$ cat config.mk
export PLATFORM = ihp-sg13g2
export DESIGN_NAME = uart_rx
export DESIGN_NICKNAME = d
export VERILOG_FILES = /design/src/rtl/uart_pkg.sv /design/src/rtl/rx_bit_sampler.sv /design/src/rtl/uart_rx.sv
export SDC_FILE = /design/constraint.sdc
export NUM_CORES = 1
export LEC_CHECK = 0
export ABC_AREA = 0
export BUFFER_PORTS_ARGS = -buffer_cell sg13g2_buf_4
export CAP_MARGIN = 10
export CORE_MARGIN = 20
export CORE_UTILIZATION = 58
export CTS_CLUSTER_DIAMETER = 30
export DETAILED_ROUTE_END_ITERATION = 12
export GPL_TIMING_DRIVEN = 0
export PLACE_DENSITY = 0.82
export SETUP_SLACK_MARGIN = 0.3
export SYNTH_ARGS = -nofsm -noshare
export SYNTH_HDL_FRONTEND = slang
export SYNTH_SLANG_ARGS = --single-unit
$ cat constraint.sdc
create_clock -name clock -period 2.1 [get_ports clock]
set_clock_uncertainty 0.2 [all_clocks]
set_input_delay 0.525 -clock clock [delete_from_list [all_inputs] [get_ports clock]]
set_output_delay 0.525 -clock clock [all_outputs]
set_load 0.02 [all_outputs]
$ cat src/rtl/uart_pkg.sv
// Shared UART definitions: receiver FSM states and parity-mode encodings
// common to the receiver and the transmitter.
package uart_pkg;

    typedef enum logic [2:0] {
        ST_IDLE,
        ST_START,
        ST_DATA,
        ST_PARITY,
        ST_STOP,
        ST_WAIT_IDLE
    } rx_state_e;

    // Value the XOR of data and parity bit must equal for a good frame.
    localparam logic PAR_MODE_EVEN = 1'b0;
    localparam logic PAR_MODE_ODD  = 1'b1;

    // Parity-check failure for a frame: data XOR received parity bit must
    // equal the selected parity mode.
    function automatic logic parity_mismatch(input logic data_xor,
                                             input logic par_bit,
                                             input logic par_mode);
        return (data_xor ^ par_bit) != par_mode;
    endfunction

endpackage

$ cat src/rtl/rx_bit_sampler.sv
// Front end of the UART receiver: two-flop synchronizer for the serial line,
// falling-edge detector and the free-running bit-clock counter whose
// mid-bit tick tells the FSM when to sample.
module rx_bit_sampler #(
    parameter int OVERSAMPLE = 8
) (
    input  logic clock,
    input  logic reset,
    input  logic serial_in,
    input  logic cnt_clear,
    output logic line,
    output logic fall,
    output logic tick
);

    localparam int CNT_W = $clog2(OVERSAMPLE);

    logic             sync1_q, sync1_d;
    logic             sync2_q, sync2_d;
    logic             prev_q,  prev_d;
    logic [CNT_W-1:0] cnt_q,   cnt_d;

    // Next-state for synchronizer, edge history and bit-clock counter.
    always_comb begin
        // NOTE: every always_comb output gets a value on every path (here
        // unconditionally, elsewhere as a default first) so no latch is inferred.
        sync1_d = serial_in;
        sync2_d = sync1_q;
        prev_d  = sync2_q;
        if (cnt_clear || cnt_q == CNT_W'(OVERSAMPLE - 1)) begin
            cnt_d = '0;
        end else begin
            cnt_d = cnt_q + CNT_W'(1);
        end
    end

    // State registers; the line history resets to idle-high so reset release
    // never looks like a start edge.
    always_ff @(posedge clock or posedge reset) begin
        // NOTE: non-blocking assignments keep every flop sampling pre-edge
        // values, so the two synchronizer stages really form a 2-deep chain.
        if (reset) begin
            sync1_q <= 1'b1;
            sync2_q <= 1'b1;
            prev_q  <= 1'b1;
            cnt_q   <= '0;
        end else begin
            sync1_q <= sync1_d;
            sync2_q <= sync2_d;
            prev_q  <= prev_d;
            cnt_q   <= cnt_d;
        end
    end

    assign line = sync2_q;
    assign fall = prev_q & ~sync2_q;
    assign tick = (cnt_q == CNT_W'(OVERSAMPLE / 2 - 1));

endmodule

$ cat src/rtl/uart_rx.sv
// UART receiver: frame FSM (start, data LSB first, optional parity, stop
// bits, break wait) plus a one-word holding register with valid/ready
// handshake and overrun reporting.
module uart_rx
    import uart_pkg::*;
#(
    parameter int DATA_W     = 20,
    parameter int OVERSAMPLE = 8,
    parameter int PARITY_EN  = 0,
    parameter int PARITY_ODD = 0,
    parameter int STOP_BITS  = 1
) (
    input  logic              clock,
    input  logic              reset,
    input  logic              serialIn,
    output logic [DATA_W-1:0] rxData,
    output logic              rxValid,
    input  logic              rxReady,
    output logic              frameErr,
    output logic              parityErr,
    output logic              overrunErr,
    output logic              busy
);

    localparam int   BIT_W    = $clog2(DATA_W);
    localparam logic PAR_MODE = (PARITY_ODD != 0) ? PAR_MODE_ODD : PAR_MODE_EVEN;

    logic line, fall, tick, cnt_clear;

    rx_bit_sampler #(
        .OVERSAMPLE(OVERSAMPLE)
    ) u_sampler (
        .clock    (clock),
        .reset    (reset),
        .serial_in(serialIn),
        .cnt_clear(cnt_clear),
        .line     (line),
        .fall     (fall),
        .tick     (tick)
    );

    rx_state_e         state_q, state_d;
    logic [BIT_W-1:0]  bit_cnt_q, bit_cnt_d;
    logic [DATA_W-1:0] shift_q, shift_d;
    logic              frame_flag_q, frame_flag_d;
    logic              par_flag_q, par_flag_d;
    logic [DATA_W-1:0] rx_data_q, rx_data_d;
    logic              rx_valid_q, rx_valid_d;
    logic              frame_err_q, frame_err_d;
    logic              parity_err_q, parity_err_d;
    logic              overrun_q, overrun_d;
    logic              last_stop;
    logic              frame_err_now;

    // Frame FSM: walks the bit sequence on mid-bit ticks and flags the final stop sample.
    always_comb begin
        state_d       = state_q;
        bit_cnt_d     = bit_cnt_q;
        shift_d       = shift_q;
        frame_flag_d  = frame_flag_q;
        par_flag_d    = par_flag_q;
        cnt_clear     = 1'b0;
        last_stop     = 1'b0;
        frame_err_now = frame_flag_q;
        case (state_q)
            ST_IDLE: begin
                if (fall) begin
                    state_d      = ST_START;
                    cnt_clear    = 1'b1;
                    bit_cnt_d    = '0;
                    frame_flag_d = 1'b0;
                    par_flag_d   = 1'b0;
                end
            end
            ST_START: begin
                if (tick) begin
                    // A line back high at mid start bit was only a glitch.
                    state_d   = line ? ST_IDLE : ST_DATA;
                    bit_cnt_d = '0;
                end
            end
            ST_DATA: begin
                if (tick) begin
                    shift_d = {line, shift_q[DATA_W-1:1]};
                    if (bit_cnt_q == BIT_W'(DATA_W - 1)) begin
                        bit_cnt_d = '0;
                        state_d   = (PARITY_EN != 0) ? ST_PARITY : ST_STOP;
                    end else begin
                        bit_cnt_d = bit_cnt_q + BIT_W'(1);
                    end
                end
            end
            ST_PARITY: begin
                if (tick) begin
                    par_flag_d = parity_mismatch(^shift_q, line, PAR_MODE);
                    state_d    = ST_STOP;
                end
            end
            ST_STOP: begin
                if (tick) begin
                    frame_err_now = frame_flag_q | ~line;
                    frame_flag_d  = frame_err_now;
                    if (bit_cnt_q == BIT_W'(STOP_BITS - 1)) begin
                        last_stop = 1'b1;
                        // A low line here is a break; wait for idle before re-arming.
                        state_d   = line ? ST_IDLE : ST_WAIT_IDLE;
                    end else begin
                        bit_cnt_d = bit_cnt_q + BIT_W'(1);
                    end
                end
            end
            ST_WAIT_IDLE: begin
                if (line) begin
                    state_d = ST_IDLE;
                end
            end
            default: begin
                state_d = ST_IDLE;
            end
        endcase
    end

    // Holding register: load on the final stop sample when free or being drained, else report overrun.
    always_comb begin
        rx_data_d    = rx_data_q;
        rx_valid_d   = rx_valid_q;
        frame_err_d  = frame_err_q;
        parity_err_d = parity_err_q;
        overrun_d    = 1'b0;
        if (rx_valid_q && rxReady) begin
            rx_valid_d = 1'b0;
        end
        if (last_stop) begin
            if (!rx_valid_q || rxReady) begin
                rx_data_d    = shift_q;
                frame_err_d  = frame_err_now;
                parity_err_d = par_flag_q;
                rx_valid_d   = 1'b1;
            end else begin
                overrun_d = 1'b1;
            end
        end
    end

    // State and output registers; reset drops any partial frame and any held word.
    always_ff @(posedge clock or posedge reset) begin
        if (reset) begin
            state_q      <= ST_IDLE;
            bit_cnt_q    <= '0;
            shift_q      <= '0;
            frame_flag_q <= 1'b0;
            par_flag_q   <= 1'b0;
            rx_data_q    <= '0;
            rx_valid_q   <= 1'b0;
            frame_err_q  <= 1'b0;
            parity_err_q <= 1'b0;
            overrun_q    <= 1'b0;
        end else begin
            state_q      <= state_d;
            bit_cnt_q    <= bit_cnt_d;
            shift_q      <= shift_d;
            frame_flag_q <= frame_flag_d;
            par_flag_q   <= par_flag_d;
            rx_data_q    <= rx_data_d;
            rx_valid_q   <= rx_valid_d;
            frame_err_q  <= frame_err_d;
            parity_err_q <= parity_err_d;
            overrun_q    <= overrun_d;
        end
    end

    assign rxData     = rx_data_q;
    assign rxValid    = rx_valid_q;
    assign frameErr   = frame_err_q;
    assign parityErr  = parity_err_q;
    assign overrunErr = overrun_q;
    assign busy       = (state_q != ST_IDLE);

endmodule

---- Word level (Yosys, flattened, before mapping) ----
Index checks and enable logic that the tools add are counted.
storage, ports and cells
  bits in writable memories ............... 0
  memories kept ........................... 0
  bits of input ports ..................... 4
  bits in latches ......................... 0
  register bits ........................... 60
  word-level logic and storage cells ...... 89
  memory bits (read-only) ................. 0
cells by class
  reduce and logical (&&, ||, !) cells .... 17
  add/sub/neg operators ................... 2
  bitwise logic cells ..................... 4
  order comparisons ....................... 0
  equality and inequality tests ........... 17
  div/mod/pow operators ................... 0
  multiply operators ...................... 0
  muxes and demuxes ....................... 35
  shifts and indexed selects .............. 0
operator list
  cell                 number
  $mux 3               10
  $mux 5               6
  $pmux 5 s4           1
  $reduce_xor 20->1    1
  $pmux 3 s6           1
  $ne 2x2->1 const B   8
  $mux 1               14
  $eq 3x2->1 const B   3
  $eq 3x3->1 const B   3
  $reduce_and 8->1     1
  $reduce_and 2->1     3
  $reduce_and 6->1     1
  $add 5x1->5 const B  1
  $eq 5x5->1 const B   1
  $logic_not 5->1      1
  $pmux 1 s2           2
  $reduce_bool 2->1    2
  $reduce_bool 4->1    1
  $add 3x1->3 const B  1
  $eq 3x1->1 const B   1
  $logic_not 3->1      1
  $reduce_and 3->1     1
  $reduce_bool 3->1    1
  $logic_or 1x1->1     2
  other kinds (8)      8

---- Depth between registers and ports, before layout ----
Gate-level depths: netlist of run 1.
  word-level depth ........................ 6
  depth in mapped cells ................... 9
  depth with buffers taken out ............ 6

---- Modules after synthesis ----
Synthesis of run 1 repeated with hierarchy kept, for this count alone.
unflattened totals
  cell total of the unflattened synthesis .. 213
  area, all modules ....................... 4,933.4 um^2
modules (own cells, without submodules)
  module          area each (um^2)  cells an instance  instances
  uart_rx         4,534.2           195                1
  rx_bit_sampler  399.2             18                 1

---- Worst setup path after synthesis of run 1 ----
No wires, ideal clock.
  path kind ............................... register to register
  start ................................... register state_q[0]
  end ..................................... register parity_err_q (netlist: parityErr)
  data required time ...................... 1,781 ps
  setup time .............................. 119 ps
  period minus slack after synthesis ...... 1,388 ps
  cell stages (with the launch flop) ...... 9
  data arrival time ....................... 1,070 ps
  path slack .............................. 712 ps
  path through ............................ dfrbpq_1 > buf_8 > nor2_2 > and2_2 > nand4_1 > nand2b_1 > buf_4 > buf_16 > mux2_1
between the ends
  word-level cells in the longest chain between the ends .. 3
RTL lines
  element                     line            text
  start, declared             uart_rx.sv:42   rx_state_e state_q, state_d;
  start signal, assigned      uart_rx.sv:159  state_q <= state_d;
  $eq 3x3->1                  uart_rx.sv:65   case (state_q)
  $mux 1                      uart_rx.sv:65
  $reduce_and 2->1 (no line)  --
  end signal, assigned        uart_rx.sv:167  parity_err_q <= parity_err_d;
  end, declared               uart_rx.sv:50   logic parity_err_q, parity_err_d;
Every way passes these cells.
A chain may end at the register's enable or synchronous reset.

---- Worst setup path in the final report of run 1 ----
  start ................................... register state_q[2]
  end ..................................... register rx_data_q[16] (netlist: rxData[16])
between the ends
  word-level cells in the longest chain between the ends .. 3
RTL lines
  element                     line            text
  $eq 3x3->1                  uart_rx.sv:65
  $mux 1                      uart_rx.sv:65
  $reduce_and 2->1 (no line)  --
  end signal, assigned        uart_rx.sv:164  rx_data_q <= rx_data_d;
  end, declared               uart_rx.sv:47   logic [DATA_W-1:0] rx_data_q, rx_data_d;
Every way passes these cells.

==> results.ini, run 1 <==
[floorplanning]
initial_core_util_pct=62.0
fp-row-count=23
fp.dieW_um=132
die_h_um=132
placeableCoreArea_um2=7970
die_area_um2=17500
taps=0
ios=29

[setup_path]
cp-startpoint=state_q[2]
cp.arrival_ns=1.68
crit_path_max_incr_delay_ns=0.18
critPathMaxFanout=8
cp_cell_sequence=buf_2 -> buf_1 -> and2_2 -> nand4_1 -> nand2b_1 -> buf_4 -> buf_16 -> buf_2 -> mux2_1
required_ns=2.11
critPathSlowestCell=and2_2
r2r-start=state_q[2]
crit_top_cell=buf_2
startpoint_type=flop
end_kind=flop
path_class=flop to flop

[drt]
drt_iter0_markers=106
avgViaCountPerCell=6.08
wirelength_metal2_um=3810
dr_total_vias=1750
wl_per_cell_um=24.7
finalWirelength_um=7120
postRouteAntennaNets=0
dr.pass1.iters=4
metal3WireLength_um=3100
drc=0
routed-wl-metal4_um=204

[synthesis]
ys_types=28
yosysSeqAreaShare_pct=59.5
netlist.top_cell.by_area=dfrbpq_1
synth_top_area_share_pct=59.5
synth_area_um2=4940
syn_area_per_cell_um2=22.2
syn-num-nets=226
ys_warn_count=1
synth-seq-cells=60
ys_top_cells_by_area=dfrbpq_1, mux2_1, xnor2_1, o21ai_1, nor2_1
synth_cells=222

[grt]
grt_busiest_layer=Metal2
grt_pass1_vias=1852
grt_max_degree=17
grt_util_metal3_pct=9.65
grt_pass1_wl_um=11500
antenna_found_initial=0
overflow=0
use_metal4_pct=0.242
metal2_usage_pct=15.3
grt_use_total_pct=6.12

[place]
hpwl_um=5170
preCtsSetupSlack_ns=0.322
globalplace.congestion=0.479
portBuffers=28
dp.cells=265
place_area_um2=5460

[final_layout]
stdcell_count=288
num_antenna_cells=0
areaGrowthSynthToFinish_pct=19.5
layout.nets=290
design_area_um2=5900
drive_gt1_share_pct=19.8
fin_util_pct=74.0

[sta]
hold_viol_final=0
relSlewSlack_pct=90.0
rsz0062_at_grt=false
period_share_pct=79.9
max_freq_mhz=596
worst_pin_slew_ns=0.251
fin_crit_ns=1.68
tns_ns=0
fin_ws_ns=0.423
slew_violations=0
setup_viol_count_final=0
whs_ns=0.0884
drv_fanout=1

[worst_hold_path]
min-delay-start=frameErr
worstHoldPathType=flop to flop

[run_status]
status=finished, violations left
failed_checks=fanout limit

[cts]
clk_path_buf_depth=2
clockRootBuffer=buf_4
clock_latency_ns=0.33
cts.clk_slew.worst_paths_ns=0.03
htree_levels=4
cts_buffers=17
clock_sinks=60
tritoncts=built

[power]
p_per_area_nw_per_um2=512
leakage_nw=177
ir_worst_vdd_mv=7.22
finalPower_mw=3.02

[job]
max_cap_viol_count=0

==> critical path, delay by kind of cell, from the launching register on <==
kind / cells / cell delay (ns)
buffers and inverters: 5 / 0.56
AND/OR/NAND/NOR: 3 / 0.47
flip-flops: 1 / 0.17
multiplexers: 1 / 0.16
==> timing repair <==
item	in CTS	in global routing
gates resized for setup	0	3
endpoints found under the hold margin	1	0
setup buffers	0	1
hold buffers	1	0
setup endpoints to repair	0	15
==> per-layer routing <==
metal,share of wire [%],up-vias
Metal4,2.9,0
Metal1,-,940
Metal2,54,780
Metal5,0,-
Metal3,44,30
==> registers in the layout, indices dropped and copies added, names as in the netlist <==
register and cells:
rxData 20, u_sampler.cnt_q 3, par_flag_q 1, overrunErr 1, state_q 3, u_sampler.prev_q 1, rxValid 1, u_sampler.sync1_q 1
frameErr 1, frame_flag_q 1, parityErr 1, shift_q 20, bit_cnt_q 5, u_sampler.line 1
==> layout by cell type, fill, tap and decap left out, drive strengths merged <==
master,count
nand2,13
nor3,2
a21oi,7
and2,4
nand4,1
a22oi,1
xnor2,19
xor2,2
mux2,41
o21ai,21
or2,4
nand2b,3
nand3b,3
nand3,6
a21o,1
nor2,17
inv,10
dfrbpq,60
and3,1
nor2b,1
dlygate4sd3,1
buf,70
==> where the power goes <==
group	total, mW	switching, mW	internal [mW]
Clock	0.886	0.308	0.578
Sequential	1.72	0.0476	1.68
Combinational	0.410	0.235	0.176
==> cells by family after synthesis <==
family / share of synthesized area (%)
AOI/OAI and AO/OA: 5.62
muxes: 15.1
DFF: 59.5
xor gates and xnor gates: 6.17
buffers and inverters: 4.04
and+or+nand+nor: 9.59
==> final cells by class <==
type / count / area, um2
flip-flops and latches: 60 / 2940
fillers: 321 / 2070
multi-input cells: 147 / 1800
repair buffers: 45 / 543
clock buffers: 17 / 392
plain buffers: 9 / 167
inverters: 6 / 34.5
clock inverters: 4 / 21.8
==> cell usage after synthesis, drive strengths merged <==
cell and n:
nand2 13, nand3b 3, xor2 2, a22oi 1, and2 4, nor2b 1, o21ai 21, mux2 41
a21o 1, dfrbpq 60, nor3 2, buf 9, a21oi 7, nand2b 3, nand4 1, and3 1
or2 4, xnor2 19, nand3 6, nor2 17, inv 6
==> final timing paths <==
kind | to | slack (ns) | cells after the start
max | rxData[16] | 0.42 | 9
min | frameErr | 0.09 | 2
max reg2reg | rxData[16] | 0.42 | 9
min reg2reg | frameErr | 0.09 | 2
max in group asynchronous | rxData[12] | 0.73 | 5
min in group asynchronous | u_sampler.cnt_q[1] | 0.40 | 3
Note: power is estimated with default switching activity, not from simulation.
==> run 2: changes to the inputs <==
==> constraint.sdc (replaced) <==
create_clock -name clock -period 1.75 [get_ports clock]
set_clock_uncertainty 0.2 [all_clocks]
set_input_delay 0.4375 -clock clock [delete_from_list [all_inputs] [get_ports clock]]
set_output_delay 0.4375 -clock clock [all_outputs]
set_load 0.02 [all_outputs]
==> run 2 against run 1 <==
Effect of this change:
- the flow still finishes with violations (fanout limit)
- critical endpoint unchanged
- wire length grew 22%
- count of clock-buffer cells in the layout is the same
- sequential power increased by 20%
- power is 31% higher
- combinational power up 94%
- fmax increased by 6.7%
- non-clock buffer count rose by 39
- highest routed layer unchanged
- critical path depth rose by 2
- first-iteration DRC count increased by 58%
- worst hold slack better by 0.0021 ns
- sequential share of layout area shrank 4.5 points
- clock power increased by 22%
==> results.ini, run 2 (same netlist as run 1, synthesis figures left out) <==
[place]
dp.cells=265
hpwl_um=5170
place_area_um2=5460
portBuffers=28
globalplace.congestion=0.479

[setup_path]
critPathMaxFanout=8
startpoint_type=flop
r2r-start=state_q[0]
crit_buf_inv=6
cp-startpoint=state_q[0]
cp_cell_sequence=buf_8 -> nor2_2 -> buf_1 -> buf_1 -> and2_2 -> nand4_1 -> nand2b_1 -> buf_8 -> buf_16 -> buf_16 -> mux2_1
reg2reg_depth=11
path_class=flop to flop
cp.arrival_ns=1.58
crit_family=buffers and inverters
end_kind=flop
timing.rr.end=rxData[16]
critPathSlowestCell=dfrbpq_1
reg2reg_slack_ns=0.18
required_ns=1.75
crit_path_max_incr_delay_ns=0.18

[final_layout]
n_fill_cell=248
areaGrowthSynthToFinish_pct=31.6
multi_input_area_um2=1830
stdcell_count=327
layout.nets=329
num_antenna_cells=0
drive_gt1_share_pct=23.9
final_common_cell=dfrbpq_1
regArea_um2=2940
design_area_um2=6500
final_cell_mix=dfrbpq_1, buf_1, mux2_1, buf_4, buf_8

[grt]
antenna_found_initial=0
grt_pass1_wl_um=12700
grt_pass1_vias=1971
grt_use_total_pct=6.69
grt_max_degree=17
overflow=0

[run_status]
failed_checks=fanout limit
status=finished, violations left

[floorplanning]
die_area_um2=17500
placeableCoreArea_um2=7970
initial_core_util_pct=62.0
taps=0
fp-row-count=23
die_h_um=132
ios=29
fp.dieW_um=132

[worst_hold_path]
min_to=u_sampler.cnt_q[0]
min-delay-start=u_sampler.cnt_q[0]
hold_path_depth=1
worstHoldPathType=flop to flop

[drt]
wl_per_cell_um=26.5
postRouteAntennaNets=0
wirelength_metal2_um=4500
avgViaCountPerCell=6.18
dr.pass1.iters=4
finalWirelength_um=8670
drt_iter0_markers=168
metal3WireLength_um=3670
drc=0
dr_total_vias=2021
routed-wl-metal4_um=500

[sta]
rsz0062_at_grt=true
max_freq_mhz=636
worst_pin_slew_ns=0.260
period_share_pct=89.9
whs_ns=0.0905
hold_viol_final=0
fin_crit_ns=1.57
relSlewSlack_pct=89.6
drv_fanout=1
setup_viol_count_final=0
slew_violations=0

[cts]
htree_levels=4
clock_latency_ns=0.33
cts.clk_slew.worst_paths_ns=0.03
cts_buffers=17
clockRootBuffer=buf_4
tritoncts=built
clock_sinks=60
clk_path_buf_depth=2

[job]
max_cap_viol_count=0

[power]
leakage_nw=160
ir_worst_vdd_mv=6.76
p_per_area_nw_per_um2=608

==> run 2: per-layer routing <==
metal | up-vias | part of all wire, % | GRT usage [%]
Metal5 | - | 0 | 0
Metal2 | 931 | 52 | 16.9
Metal3 | 69 | 42 | 10.3
Metal4 | 0 | 5.8 | 0.404
Metal1 | 1021 | - | -
==> run 2: worst max path at each step <==
| stage | end | slack (ns) | cells after the start |
|---|---|---|---|
| detailed placement | rxData[8] | -0.03 | 9 |
| CTS | busy | 0.27 | 4 |
| global placement | rxData[9] | 0.13 | 2 |
| floorplan | parityErr | 0.36 | 8 |
| finish | rxData[16] | 0.18 | 11 |
| global route | rxData[18] | 0.09 | 11 |
==> run 2: through the flow <==
stage	TNS, ns	utilization (%)	worst slack (ns)	power [mW]
final	0	81.5	0.178	3.95
after global routing	0	81.5	0.0857	4.09
after CTS	0	77.8	0.268	3.76
after detailed placement	-0.130	68.4	-0.0276	2.57
after global placement	0	67.1	0.133	2.54
after floorplan	0	-	0.362	2.44
==> run 2: final cells by class <==
type / count / share of cell area, %
Sequential cell: 60 / 45.3
Buffer: 9 / 2.99
Inverter: 6 / 0.559
Multi-Input combinational cell: 147 / 28.2
Timing Repair Buffer: 84 / 16.6
Clock buffer: 17 / 6.03
Clock inverter: 4 / 0.335
==> run 2: repair_timing <==
| action | CTS | global route |
|---|---|---|
| pin swaps | 5 | 15 |
| gates resized for setup | 23 | 19 |
| hold buffers | 1 | 1 |
| endpoints found under the hold margin | 1 | 1 |
| setup buffers | 21 | 18 |
| endpoints found under the setup margin | 42 | 48 |
==> run 2: worst register-to-register path: cells and delay by family (launching register included) <==
kind	cells	stage delay [ns]
and+or+nand+nor	4	0.44
buffers and inverters	6	0.51
muxes	1	0.13
DFF	1	0.18
==> run 2: where the power goes <==
part	total, mW	switching (mW)	internal, mW
Clock	1.08	0.387	0.693
Sequential	2.07	0.0612	2.01
Combinational	0.797	0.403	0.395
Total	3.95	0.851	3.10
